===== config.mk =====
export PLATFORM = ihp-sg13g2
export DESIGN_NAME = nmos_cmp_seq
export DESIGN_NICKNAME = d
export VERILOG_FILES = /design/src/rtl/nmos_cmp_seq.sv
export SDC_FILE = /design/constraint.sdc
export NUM_CORES = 1
export LEC_CHECK = 0
export BUFFER_PORTS_ARGS = -buffer_cell sg13g2_buf_4
export CAP_MARGIN = 10
export CORE_ASPECT_RATIO = 2
export CORE_UTILIZATION = 60
export CTS_BUF_LIST = sg13g2_buf_4
export CTS_CLUSTER_DIAMETER = 120
export DETAILED_ROUTE_END_ITERATION = 8
export PLACE_DENSITY = 0.83
export SETUP_SLACK_MARGIN = 0.3
export SLEW_MARGIN = 20
export SYNTH_ARGS = -nofsm -noshare
export SYNTH_HDL_FRONTEND = slang
export SYNTH_SLANG_ARGS = --single-unit

===== constraint.sdc =====
create_clock -name CLK -period 2 [get_ports CLK]
set_input_delay 0 -clock CLK [delete_from_list [all_inputs] [get_ports CLK]]
set_output_delay 0 -clock CLK [all_outputs]
set_load 0.005 [all_outputs]

===== src/rtl/nmos_cmp_seq.sv =====
`default_nettype none
// ============================================================================
//  Module      : nmos_cmp_seq
//  Description : Four-slot double-buffered position comparator driven by a
//                phase-1 strobed position counter.
//
//                Writes land in a per-slot stage register and are marked
//                pending. Each PHI1 strobe copies every pending stage value
//                into its active register and advances the counter. In the
//                cycle after a PHI1, each active value is compared with the
//                freshly updated counter. The result is registered into a
//                one-CLK MATCH pulse per slot.
//
//  Parameters  : HMAX    - last counter value before wrap to 0 (1..510)
//
//  Ports       : CLK     in   main clock, all state on rising edge
//                RST     in   asynchronous active-high reset
//                PHI1    in   phase-1 strobe, one CLK wide
//                WR_STB  in   write request for slot WR_ADDR
//                WR_ADDR in   [1:0] slot select
//                DB      in   [8:0] position, [9] slot enable
//                CNT_CLR in   sticky counter-clear request (taken at PHI1)
//                CNT     out  [8:0] running position counter
//                MATCH   out  [3:0] registered one-CLK match pulse per slot
//                BUSY    out  high while any staged write awaits transfer
//
//  Build option: CMP_SLOT_ENABLE_EN - when defined, DB[9] is staged with the
//                position and a slot only matches when its active enable is
//                set. When undefined, DB[9] is ignored and every slot is
//                always enabled.
//
//  Revision    : 1.0 - initial release
// ============================================================================

module nmos_cmp_seq #(
  parameter logic [8:0] HMAX = 9'd454
) (
  input  logic       CLK,
  input  logic       RST,
  input  logic       PHI1,
  input  logic       WR_STB,
  input  logic [1:0] WR_ADDR,
  input  logic [9:0] DB,
  input  logic       CNT_CLR,
  output logic [8:0] CNT,
  output logic [3:0] MATCH,
  output logic       BUSY
);

  localparam int         NUM_SLOTS = 4;
  // Reset/idle position. The counter never exceeds HMAX (at most 510), so a
  // slot holding this value can never match.
  localparam logic [8:0] IDLE_POS  = 9'h1FF;

  // --------------------------------------------------------------------------
  // Slot storage
  // --------------------------------------------------------------------------
  logic [8:0]           stage_pos  [NUM_SLOTS];
  logic [8:0]           active_pos [NUM_SLOTS];
  logic [NUM_SLOTS-1:0] pending;
  logic [NUM_SLOTS-1:0] pending_nxt;
  logic [NUM_SLOTS-1:0] wr_hit;
  logic [NUM_SLOTS-1:0] transfer;
  logic [NUM_SLOTS-1:0] slot_en;

  // Counter / evaluation state
  logic                 clr_req;
  logic                 eval;
  logic [8:0]           cnt_q;
  logic [NUM_SLOTS-1:0] match_q;
  logic [NUM_SLOTS-1:0] match_nxt;
  logic                 busy_q;

  // One-hot decode of the write target.
  always_comb begin
    wr_hit = '0;
    if (WR_STB) begin
      wr_hit = 4'b0001 << WR_ADDR;
    end
  end

  // A PHI1 moves every slot that was pending before this edge. A write in
  // the same cycle only affects the stage register, so the transfer always
  // sees the pre-write stage value.
  always_comb begin
    transfer = '0;
    if (PHI1) begin
      transfer = pending;
    end
  end

  // The written slot is pending after the edge regardless of PHI1; other
  // slots stay pending only when no PHI1 drains them.
  always_comb begin
    pending_nxt = wr_hit | (pending & ~transfer);
  end

  always_ff @(posedge CLK or posedge RST) begin
    if (RST) begin
      for (int i = 0; i < NUM_SLOTS; i++) begin
        stage_pos[i]  <= IDLE_POS;
        active_pos[i] <= IDLE_POS;
      end
      pending <= '0;
      busy_q  <= 1'b0;
    end else begin
      for (int i = 0; i < NUM_SLOTS; i++) begin
        if (transfer[i]) begin
          active_pos[i] <= stage_pos[i];
        end
        if (wr_hit[i]) begin
          stage_pos[i] <= DB[8:0];
        end
      end
      pending <= pending_nxt;
      // Registered from the next-state value so BUSY tracks the pending
      // bits on the same edge they change.
      busy_q  <= |pending_nxt;
    end
  end

  // --------------------------------------------------------------------------
  // Optional per-slot enable, staged and transferred alongside the position
  // --------------------------------------------------------------------------
`ifdef CMP_SLOT_ENABLE_EN
  logic [NUM_SLOTS-1:0] stage_en;
  logic [NUM_SLOTS-1:0] active_en;

  always_ff @(posedge CLK or posedge RST) begin
    if (RST) begin
      stage_en  <= '0;
      active_en <= '0;
    end else begin
      for (int i = 0; i < NUM_SLOTS; i++) begin
        if (transfer[i]) begin
          active_en[i] <= stage_en[i];
        end
        if (wr_hit[i]) begin
          stage_en[i] <= DB[9];
        end
      end
    end
  end

  always_comb begin
    slot_en = active_en;
  end
`else
  // Enable bit is not stored in this build; every slot is always armed.
  logic unused_db_en;

  always_comb begin
    unused_db_en = DB[9];
    slot_en      = '1;
  end
`endif

  // --------------------------------------------------------------------------
  // Position counter with sticky clear request
  // --------------------------------------------------------------------------
  always_ff @(posedge CLK or posedge RST) begin
    if (RST) begin
      cnt_q   <= '0;
      clr_req <= 1'b0;
    end else begin
      if (PHI1) begin
        // A clear request arriving together with PHI1 is honoured in the
        // same update, never deferred to the following strobe.
        if (clr_req || CNT_CLR) begin
          cnt_q <= '0;
        end else if (cnt_q == HMAX) begin
          cnt_q <= '0;
        end else begin
          cnt_q <= cnt_q + 9'd1;
        end
        clr_req <= 1'b0;
      end else if (CNT_CLR) begin
        clr_req <= 1'b1;
      end
    end
  end

  // --------------------------------------------------------------------------
  // Evaluation and match pulse
  // --------------------------------------------------------------------------
  // eval is a plain delayed copy of PHI1: it is high for exactly the cycle
  // after each strobe, so back-to-back strobes each get their own evaluation
  // and a single strobe can never evaluate twice.
  always_ff @(posedge CLK or posedge RST) begin
    if (RST) begin
      eval <= 1'b0;
    end else begin
      eval <= PHI1;
    end
  end

  // Compared against post-update counter and active registers.
  always_comb begin
    match_nxt = '0;
    for (int i = 0; i < NUM_SLOTS; i++) begin
      match_nxt[i] = eval && slot_en[i] && (active_pos[i] == cnt_q);
    end
  end

  always_ff @(posedge CLK or posedge RST) begin
    if (RST) begin
      match_q <= '0;
    end else begin
      match_q <= match_nxt;
    end
  end

  // --------------------------------------------------------------------------
  // Outputs
  // --------------------------------------------------------------------------
  assign CNT   = cnt_q;
  assign MATCH = match_q;
  assign BUSY  = busy_q;

endmodule

`default_nettype wire


* Word-level counts from Yosys, hierarchy flattened
Index checks and enable logic that the tools add are counted.
** Operators by class
- $add $sub $neg :: 1
- Eq/ne operators :: 5
- Shift operators :: 1
- Mux-type cells :: 6
- Bitwise operators :: 3
- Reductions and logical operators :: 7
** Operators by type and width (count)
- == test 9 bit :: 4
- 2-to-1 mux 9 bit :: 2
- adder 9 x 1 -> 9 bit (second input constant) :: 1
- == test 9 bit (second input constant) :: 1
- 2-to-1 mux 4 bit :: 2
- bitwise AND 4 bit :: 1
- logical AND 1 bit :: 4
- NOT 4 bit :: 1
- OR 4 bit :: 1
- OR reduction 4 bit :: 1
- << shifter 1 x 2 -> 4 bit (first input constant) :: 1
- 2-to-1 mux 1 bit :: 2
- nonzero test 2 bit :: 1
- logical OR 1 bit :: 1
** Storage, ports and cells
- Register bits after elaboration :: 92

* Logic depth before layout (Yosys ltp)
Gate-level depths: netlist (run 1).
- Depth after elaboration :: 5
- Mapped depth :: 6

* Least setup slack after synthesis (run 1)
No wires, ideal clock.
- Kind :: register -> register
- From :: register cnt_q[0] (netlist: CNT[0])
- To :: register cnt_q[8] (netlist: CNT[8])
- Library setup time :: 119 ps
- Arrival :: 841 ps
- Data required time :: 1881 ps
- Setup slack :: 1039 ps
- Cell stages (with the launch flop) :: 7
- Clock period less this slack :: 961 ps
- Cells stage by stage :: dfrbpq_1 buf_16 and4_1 buf_8 nand4_1 xnor2_1 nor2_2
** On the way
- Word-level cells in the longest chain between the ends :: 3
** RTL lines
- from (decl) :: RTL line 69 : logic [8:0] cnt_q;
- from (signal assigned) :: RTL line 174 : cnt_q <= cnt_q + 9'd1;
- adder 9 x 1 -> 9 bit / == test 9 bit (equally long branches) :: RTL line 174, 171
- 2-to-1 mux 9 bit * :: RTL line 171 : end else if (cnt_q == HMAX) begin
- 2-to-1 mux 9 bit * :: RTL line 169 : if (clr_req || CNT_CLR) begin
Mark *: on every way between the ends. The rest lies on a longest branch, timed or not.
A chain may end at the register's enable or synchronous reset.

* Worst setup path in the final report (run 1)
- From :: input PHI1
- To :: register active_pos[9] (netlist name)
** On the way
- Word-level cells in the longest chain between the ends :: 1
** RTL lines
- from (decl) :: RTL line 40 : input logic PHI1,
- 2-to-1 mux 4 bit :: RTL line 87 : if (PHI1) begin
- to (signal, indexed assignment) :: RTL line 109 : active_pos[i] <= stage_pos[i];
- to (decl) :: RTL line 59 : logic [8:0] active_pos [NUM_SLOTS];
No other way between the ends.

==> flow_metrics.py, run 1 <==
metrics = {
    "floorplan": {
        "core_area_um2": 11600,
        "ios": 31,
        "die-area_um2": 21400,
        "start_util_pct": 62.0,
        "die_x_um": 112,
        "die_h_um": 190,
        "taps": 0,
        "fp-row-count": 40,
    },
    "synth": {
        "synth_xor_area_share_pct": 9.07,
        "synth_top_area_cell": "dfrbpq_1",
        "synth_comb_area_leader": "simple AND/OR/NAND/NOR gates",
        "synth_ff_type": "dfrbpq_1",
        "ys_types": 26,
        "netlist_area_um2": 7200,
        "synthTopCellsByCount": "dfrbpq_1 (92), nand2_1 (44), o21ai_1 (41)",
        "ys_seq_area_share_pct": 62.6,
        "yosysMostFrequentCell": "dfrbpq_1",
        "syn_inst": 326,
        "synth-compound-area-share_pct": 5.34,
        "synth_area_leaders": "dfrbpq_1 (63%), mux2_1 (9.1%), xnor2_1 (7.5%)",
        "syn-num-nets": 343,
        "synth_top_area_share_pct": 62.6,
        "synth.avg_cell_area_um2": 22.1,
        "yosys_warnings": 1,
        "synth.area.mux_share_pct": 9.07,
        "synth_seq_cells": 92,
        "synthSimpleGateAreaFrac_pct": 10.1,
    },
    "grt": {
        "grt-ovfl-total": 0,
        "grt_pass1_vias": 2543,
        "grt_use_total_pct": 7.66,
        "antenna_found_initial": 0,
        "grt_max_degree": 17,
        "grt_pass1_wl_mm": 17.4,
    },
    "sta": {
        "worstMarginPinSlew_ns": 0.246,
        "max_freq_mhz": 829,
        "layout_setup_ws_ns": 0.794,
        "drv_fanout": 1,
        "fin_crit_sh_pct": 60.3,
        "rsz0062_at_grt": "false",
        "maxSlewViolCount": 0,
        "setup_viol": 0,
        "timing_hold_violations_final": 0,
        "setup_tns_ns": 0,
        "clock_skew_ns": 0.00511,
        "relSlewSlack_pct": 90.2,
        "period_minus_slack_ns": 1.21,
    },
    "clock_tree": {
        "insertion_delay_ns": 0.29,
        "numCtsBuffers": 17,
        "cts.reportedPaths.clkPinSlew_ns": 0.05,
        "cts_setup_buffers": 0,
        "cts_tree": "built",
        "holdBufCountCts": 16,
        "clock_sinks": 92,
        "root_buffer": "buf_4",
        "clock_path_buffers": 2,
        "cts.repair.resized": 0,
        "htree_levels": 4,
    },
    "pwr": {
        "power.leakage_nw": 270,
        "switching_share_pct": 16.8,
        "ir_drop_uv": 5490,
        "power.switching_mw": 0.723,
        "powerDensity_nw_per_um2": 528,
        "p_clk_share_pct": 15.9,
        "internal_power_mw": 3.58,
        "share_comb_of_total_power_pct": 11.7,
        "p_seq_share_pct": 72.4,
    },
    "final_layout": {
        "seqCellArea_um2": 4510,
        "final_nets": 420,
        "nFillCells": 512,
        "multiInputGateArea_um2": 2410,
        "diodes": 0,
        "drive_above_1_share_pct": 12.1,
        "syn_to_final_growth_pct": 13.2,
        "instances_no_fill": 405,
    },
    "drt": {
        "vias": 2514,
        "via_per_inst": 6.21,
        "drt_iter0_drc": 170,
        "wl_mm": 10.7,
        "wl_per_cell_um": 26.5,
        "drt_pass1_iterations": 4,
        "detail-route-antenna-nets": 0,
        "drcViolationCount": 0,
    },
    "setup_path": {
        "crit_path_end_kind": "flop",
        "cp_max_fo": 8,
        "worstPathRequired_ns": 2.17,
        "crit_type": "primary input to flop",
        "arrival_ns": 1.37,
        "crit_path_start_kind": "primary input",
    },
    "placed_design": {
        "place_ws_ns": 0.878,
        "dp_hpwl_mm": 8.35,
        "place_inst": 368,
        "gp_congestion": 0.483,
        "port_buffers": 29,
    },
    "flow_run": {
        "cap_violations": 0,
    },
    "status": {
        "violations": "max-fanout violations",
        "status": "complete, but fails checks",
    },
    "min_path": {
        "hp-class": "primary input to flop",
    },
}
==> sequential cells by signal, indices dropped and copies added (netlist names) <==
register / count
active_pos: 36
stage_pos: 36
CNT: 9
MATCH: 4
pending: 4
BUSY: 1
clr_req: 1
eval: 1
==> logic make-up (layout without fill, tap and decap cells) <==
| group | Yosys count | in the layout |
|---|---|---|
| multiplexers | 36 | 36 |
| AND/OR/NAND/NOR | 84 | 84 |
| buffers and inverters | 27 | 106 |
| XOR/XNOR | 45 | 45 |
| AO/OA/AOI/OAI | 42 | 42 |
| flip-flops | 92 | 92 |
==> final timing paths <==
kind	from	end	slack, ns	depth (start not counted)
worst max-delay path	PHI1	active_pos[9]	0.79	7
worst min-delay path	CNT_CLR	CNT[4]	0.06	4
worst max register to register	CNT[2]	CNT[8]	0.88	4
worst min register to register	stage_pos[29]	stage_pos[29]	0.29	2
max in group asynchronous	RST	active_pos[0]	0.98	6
min in group asynchronous	RST	stage_pos[23]	0.37	3
==> worst max-delay path, stage by stage <==
cell	delay, ns
dlygate4sd3_1	0.35
buf_4	0.09
buf_1	0.16
buf_1	0.21
nand2_1	0.20
buf_1	0.19
mux2_1	0.16
==> area by class of cell <==
type / count / area share (%)
sequential: 92 / 55.3
timing repair buffer: 78 / 11.3
inverter: 7 / 0.490
clock inverter: 4 / 0.267
clock buffer: 17 / 3.03
multi-input combinational: 207 / 29.6
==> power by group through the flow <==
stage               clock network [mW]  logic, mW  registers, mW
global placement                     0      0.463           3.15
detailed placement                   0      0.478           3.16
global route                     0.766      0.559           3.15
CTS                              0.699      0.501           3.13
floorplan                            0      0.392           3.10
finish                           0.686      0.502           3.12
==> cells in the final DEF, fill, tap and decap left out <==
cell | Yosys | final
dfrbpq_1 | 92 | 92
buf_4 | 1 | 46
nand2_1 | 44 | 44
o21ai_1 | 41 | 41
xnor2_1 | 37 | 37
mux2_1 | 36 | 36
buf_1 | 6 | 33
dlygate4sd3_1 | 0 | 16
nor2_1 | 11 | 11
inv_1 | 7 | 10
nor4_1 | 9 | 9
xor2_1 | 8 | 8
and4_1 | 5 | 5
nand3_1 | 3 | 3
nor2b_1 | 2 | 2
nand4_1 | 2 | 2
and3_1 | 2 | 2
or2_1 | 1 | 1
nand2_2 | 1 | 1
nor3_1 | 1 | 1
a21o_1 | 1 | 1
nor2_2 | 1 | 1
nand2b_1 | 1 | 1
or3_1 | 1 | 1
inv_2 | 0 | 1
==> routing by layer <==
metal	wire, um	global-route usage [%]
Metal4	636	0
Metal5	3	0
Metal3	4030	10.4
Metal2	6060	21.4
==> metrics by stage <==
step	utilization [%]	cell area, um2	power [mW]	hold WS (ns)
floorplan	-	7200	3.50	0.0322
global placement	65.6	7620	3.61	0.141
detailed placement	65.6	7620	3.64	0.145
CTS	70.2	8150	4.33	0.0299
global route	70.2	8150	4.48	0.0607
finish	70.2	8150	4.31	0.0611
(Power assumes the default switching activity.)
==> run 2: changes to the inputs <==
- clock period: 2 -> 1.2 ns (I/O delays scaled with it)
==> flow_metrics.py, run 2 (synthesis gave the netlist of run 1 again) <==
metrics = {
    "status": {
        "status": "complete, but fails checks",
        "violations": "max-fanout violations",
    },
    "setup_path": {
        "path_buf_inv": 3,
        "crit_type": "primary input to flop",
        "cp_slowest_cell": "dlygate4sd3_1",
        "crit_path_start_kind": "primary input",
        "crit_path_end_kind": "flop",
        "path_cells": "buf_4, dlygate4sd3_1, buf_2, nand4_1, nor3_2, a21o_2, nor2_1",
        "worstPathRequired_ns": 1.37,
        "critPathTopFamily": "buffers and inverters",
        "rrSetupSlack_ns": 0.32,
        "cp_slowest_stage_delay_ns": 0.41,
        "arrival_ns": 1.07,
        "cp_max_fo": 6,
    },
    "pwr": {
        "power.switching_mw": 1.29,
        "power.leakage_nw": 253,
        "internal_power_mw": 6.04,
        "ir_drop_uv": 4850,
        "power_mw": 7.33,
        "share_comb_of_total_power_pct": 12.5,
        "p_seq_share_pct": 71.0,
        "p_clk_share_pct": 16.4,
        "powerDensity_nw_per_um2": 853,
        "switching_share_pct": 17.6,
    },
    "drt": {
        "metal4_length_um": 588,
        "drt_pass1_iterations": 4,
        "via_per_inst": 6.07,
        "wl_mm": 11.3,
        "drt-metal2-wl_mm": 6.40,
        "wl_per_cell_um": 25.5,
        "top_layer": "Metal4",
        "vias": 2683,
        "detail-route-antenna-nets": 0,
        "drcViolationCount": 0,
        "metal3_length_mm": 4.30,
        "drt_iter0_drc": 159,
    },
    "grt": {
        "grt_use_total_pct": 7.83,
        "antenna_found_initial": 0,
        "grt_max_degree": 17,
        "grt_pass1_wl_mm": 17.7,
        "grt-ovfl-total": 0,
        "grt_pass1_vias": 2715,
    },
    "final_layout": {
        "nFillCells": 482,
        "diodes": 0,
        "final_common_cell": "dfrbpq_1",
        "instances_no_fill": 442,
        "final_nets": 446,
        "seqCellArea_um2": 4520,
        "drive_above_1_share_pct": 18.8,
        "multiInputGateArea_um2": 2490,
        "final_cell_mix": "dfrbpq_1 (83), buf_4 (48), buf_1 (44), nand2_1 (43), o21ai_1 (41)",
        "final_util_pct": 74.0,
        "syn_to_final_growth_pct": 19.4,
    },
    "flow_run": {
        "cap_violations": 0,
    },
    "sta": {
        "setup_tns_ns": 0,
        "rsz0062_at_grt": "true",
        "fin_crit_sh_pct": 75.2,
        "setup_viol": 0,
        "maxSlewViolCount": 0,
        "relSlewSlack_pct": 88.2,
        "max_freq_mhz": 1110,
        "layout_setup_ws_ns": 0.298,
        "timing_hold_violations_final": 0,
        "clock_skew_ns": 0.00900,
        "worstMarginPinSlew_ns": 0.296,
        "drv_fanout": 1,
        "period_minus_slack_ns": 0.902,
    },
    "floorplan": {
        "die_x_um": 112,
        "die-area_um2": 21400,
        "die_h_um": 190,
        "core_area_um2": 11600,
        "ios": 31,
        "start_util_pct": 62.0,
        "taps": 0,
        "fp-row-count": 40,
    },
    "placed_design": {
        "gp_congestion": 0.482,
        "port_buffers": 29,
        "place_ws_ns": 0.208,
        "place_inst": 376,
        "dp_hpwl_mm": 8.64,
    },
    "clock_tree": {
        "htree_levels": 4,
        "insertion_delay_ns": 0.29,
        "clock_path_buffers": 2,
        "clock_sinks": 92,
        "cts_tree": "built",
        "cts.reportedPaths.clkPinSlew_ns": 0.04,
        "root_buffer": "buf_4",
        "numCtsBuffers": 17,
    },
    "min_path": {
        "hp-class": "primary input to flop",
    },
}
==> run 2: cell count changes in the layout (fill, tap and decap cells not counted), moves of 2 or more <==
cell,delta
buf_2,+9
buf_4,+2
dfrbpq_2,+9
nor4_2,+6
nor4_1,-6
dfrbpq_1,-9
inv_1,+11
buf_1,+11
buf_8,+4
==> run 2: cell type report <==
class | count | area share, %
inverters | 7 | 0.507
clock inverters | 15 | 0.950
clock buffers | 17 | 2.87
multi-input cells | 207 | 29.0
repair buffers | 104 | 14.0
flip-flops and latches | 92 | 52.6
==> run 2: path summary, 6_finish.rpt <==
kind / from / end / cells past startpoint
setup reg to reg: CNT[1] / CNT[5] / 4
hold reg to reg: stage_pos[8] / stage_pos[8] / 2
setup / recovery: PHI1 / CNT[1] / 7
max in group asynchronous: RST / CNT[2] / 5
min in group asynchronous: RST / stage_pos[28] / 3
hold / removal: CNT_CLR / CNT[3] / 4
==> run 2: layer usage <==
metal | global-route usage (%) | up-vias
Metal5 | 0 | -
Metal1 | - | 1398
Metal3 | 10.6 | 93
Metal2 | 21.9 | 1192
Metal4 | 0 | 0
==> run 2: through the flow <==
stage                     hold slack, ns  instance area (um2)
after floorplan                   0.0322                 7210
after global routing              0.0221                 8600
final                             0.0376                 8600
after CTS                         0.0102                 8380
after global placement             0.151                 7700
after detailed placement           0.151                 7700
==> run 2: what timing repair did <==
item / CTS / global route
hold buffers: 16 / 0
endpoints found under the hold margin: 43 / 0
pin swaps: 1 / 8
gates resized for setup: 14 / 10
endpoints found under the setup margin: 11 / 12
setup buffers: 5 / 13
==> run 2: worst min-delay path, cell delays in order <==
cell and delay (ns):
buf_4 0.06, nor2_1 0.04, nor2b_1 0.12, nor2_1 0.06
==> run 2: power by group through the flow <==
stage | sequential (mW) | clock, mW | combinational [mW]
3_5_place_dp | 5.29 | 0 | 0.797
6_report | 5.21 | 1.20 | 0.919
2_1_floorplan | 5.18 | 0 | 0.655
3_3_place_gp | 5.27 | 0 | 0.775
5_1_grt | 5.26 | 1.34 | 1.01
4_1_cts | 5.23 | 1.23 | 0.859
==> run 3: changes to the inputs <==
- CORE_UTILIZATION: 60 -> 54
- PLACE_DENSITY: 0.83 -> 0.79
- clock period: 1.2 -> 0.8 ns (I/O delays scaled with it)
==> flow_metrics.py, run 3 (synthesis gave the netlist of run 1 again) <==
metrics = {
    "pwr": {
        "powerDensity_nw_per_um2": 1240,
        "p_clk_share_pct": 16.3,
        "share_comb_of_total_power_pct": 14.4,
        "ir_drop_uv": 17800,
        "power.switching_mw": 2.11,
        "p_seq_share_pct": 69.3,
        "internal_power_mw": 9.21,
        "power.leakage_nw": 314,
        "switching_share_pct": 18.6,
    },
    "placed_design": {
        "port_buffers": 29,
        "place_inst": 400,
        "place_ws_ns": -0.217,
        "dp_hpwl_mm": 9.44,
        "gp_congestion": 0.484,
    },
    "floorplan": {
        "start_util_pct": 55.9,
        "die_x_um": 117,
        "core_area_um2": 12900,
        "die-area_um2": 23100,
        "ios": 31,
        "die_h_um": 198,
        "taps": 0,
        "fp-row-count": 42,
    },
    "drt": {
        "metal4_length_um": 691,
        "detail-route-antenna-nets": 0,
        "drt_pass1_iterations": 4,
        "via_per_inst": 6.09,
        "wl_mm": 12.6,
        "drt-metal2-wl_mm": 7.65,
        "drt_iter0_drc": 199,
        "drcViolationCount": 0,
        "vias": 2814,
        "wl_per_cell_um": 27.3,
        "metal3_length_mm": 4.25,
    },
    "min_path": {
        "hp-start": "CNT_CLR",
        "hold_end": "clr_req",
        "min_path_cells": 3,
        "hp-class": "primary input to flop",
    },
    "setup_path": {
        "crit_path_start": "CNT[2]",
        "crit_path_end_kind": "flop",
        "crit_type": "flop to flop",
        "arrival_ns": 1.08,
        "rr_startpoint": "CNT[2]",
        "reg2reg_to": "CNT[8]",
        "crit_path_start_kind": "flop",
        "rrSetupSlack_ns": -0.11,
        "worstPathRequired_ns": 0.97,
        "cp_max_fo": 6,
        "worstRegToRegCells": 5,
    },
    "sta": {
        "relSlewSlack_pct": 92.0,
        "max_freq_mhz": 1100,
        "maxSlewViolCount": 0,
        "layout_setup_ws_ns": -0.112,
        "hold_slack_ns": -0.0756,
        "clock_skew_ns": 0.0107,
        "period_minus_slack_ns": 0.912,
        "fin_crit_sh_pct": 114,
        "worstMarginPinSlew_ns": 0.201,
        "rsz0062_at_grt": "true",
        "drv_fanout": 1,
        "timing_hold_violations_final": 5,
        "setup_viol": 13,
    },
    "grt": {
        "grt_max_degree": 17,
        "grt-ovfl-total": 0,
        "grt_pass1_vias": 2701,
        "antenna_found_initial": 0,
        "grt_use_total_pct": 7.77,
        "grt_pass1_wl_mm": 19.0,
    },
    "clock_tree": {
        "cts.reportedPaths.clkPinSlew_ns": 0.04,
        "clock_sinks": 92,
        "root_buffer": "buf_4",
        "holdBufCountCts": 11,
        "numCtsBuffers": 17,
        "clock_path_buffers": 2,
        "insertion_delay_ns": 0.30,
        "cts_tree": "built",
        "htree_levels": 4,
    },
    "final_layout": {
        "diodes": 0,
        "final_nets": 466,
        "drive_above_1_share_pct": 28.4,
        "instances_no_fill": 462,
        "final_cell_mix": "dfrbpq_1 (76), buf_1 (43), o21ai_1 (41), buf_4 (39), nand2_1 (38)",
        "syn_to_final_growth_pct": 26.8,
        "final_common_cell": "dfrbpq_1",
    },
    "status": {
        "violations": "negative hold slack, max-fanout violations, negative setup slack",
        "status": "complete, but fails checks",
    },
    "flow_run": {
        "cap_violations": 0,
    },
}
## run 3: changes by cell type in the layout (fill, tap and decap cells not counted), sizes merged
cell	change
dlygate4sd3	-5
buf	+25
## run 3: layout make-up
| type | instances | area (um2) |
|---|---|---|
| Multi-Input combinational cell | 207 | 2550 |
| Inverter | 7 | 63.5 |
| Clock buffer | 17 | 247 |
| Timing Repair Buffer | 124 | 1650 |
| Fill cell | 533 | 3750 |
| Sequential cell | 92 | 4540 |
| Clock inverter | 15 | 81.6 |
## run 3: critical path: stages, from the launching register on
cell and delay (ns):
dfrbpq_2 0.20, and4_2 0.23, buf_1 0.09, nand4_1 0.10, xnor2_1 0.13, nor2_2 0.05
## run 3: what timing repair did
| item | 4_1_cts | 5_1_grt |
|---|---|---|
| pin swaps | 16 | 17 |
| endpoints found under the hold margin | 39 | 7 |
| resized for setup | 41 | 30 |
| setup buffers | 11 | 8 |
| endpoints found under the setup margin | 64 | 72 |
## run 3: power by group through the flow
stage / logic (mW) / registers [mW] / clock network [mW]
final: 1.63 / 7.85 / 1.84
after global routing: 1.77 / 7.92 / 2.04
after CTS: 1.49 / 7.85 / 1.87
after detailed placement: 1.35 / 7.94 / 0
after global placement: 1.30 / 7.91 / 0
after floorplan: 1.03 / 7.77 / 0
## run 3: worst max-delay path by stage
stage,endpoint
floorplan,CNT[8]
global placement,MATCH[1]
detailed placement,MATCH[1]
CTS,CNT[5]
global route,CNT[8]
finish,CNT[8]
## run 3: metrics by stage
step           TNS [ns]  utilization [%]  total power, mW  instance area (um2)
6_report         -0.915             70.9             11.3                 9130
5_1_grt           -1.54             70.9             11.7                 9130
4_1_cts          -0.804             68.8             11.2                 8860
3_5_place_dp      -1.38             62.1             9.29                 8000
3_3_place_gp      -1.14             62.1             9.22                 8000
2_1_floorplan    -0.250                -             8.80                 7500
## run 3: per-layer routing
layer   vias up  global-route usage, %  part of all wire [%]
Metal1     1437                      -                     -
Metal2     1300                   23.0                    61
Metal3       77                   9.10                    34
Metal4        0                   1.12                   5.5
Metal5        -                      0                     0
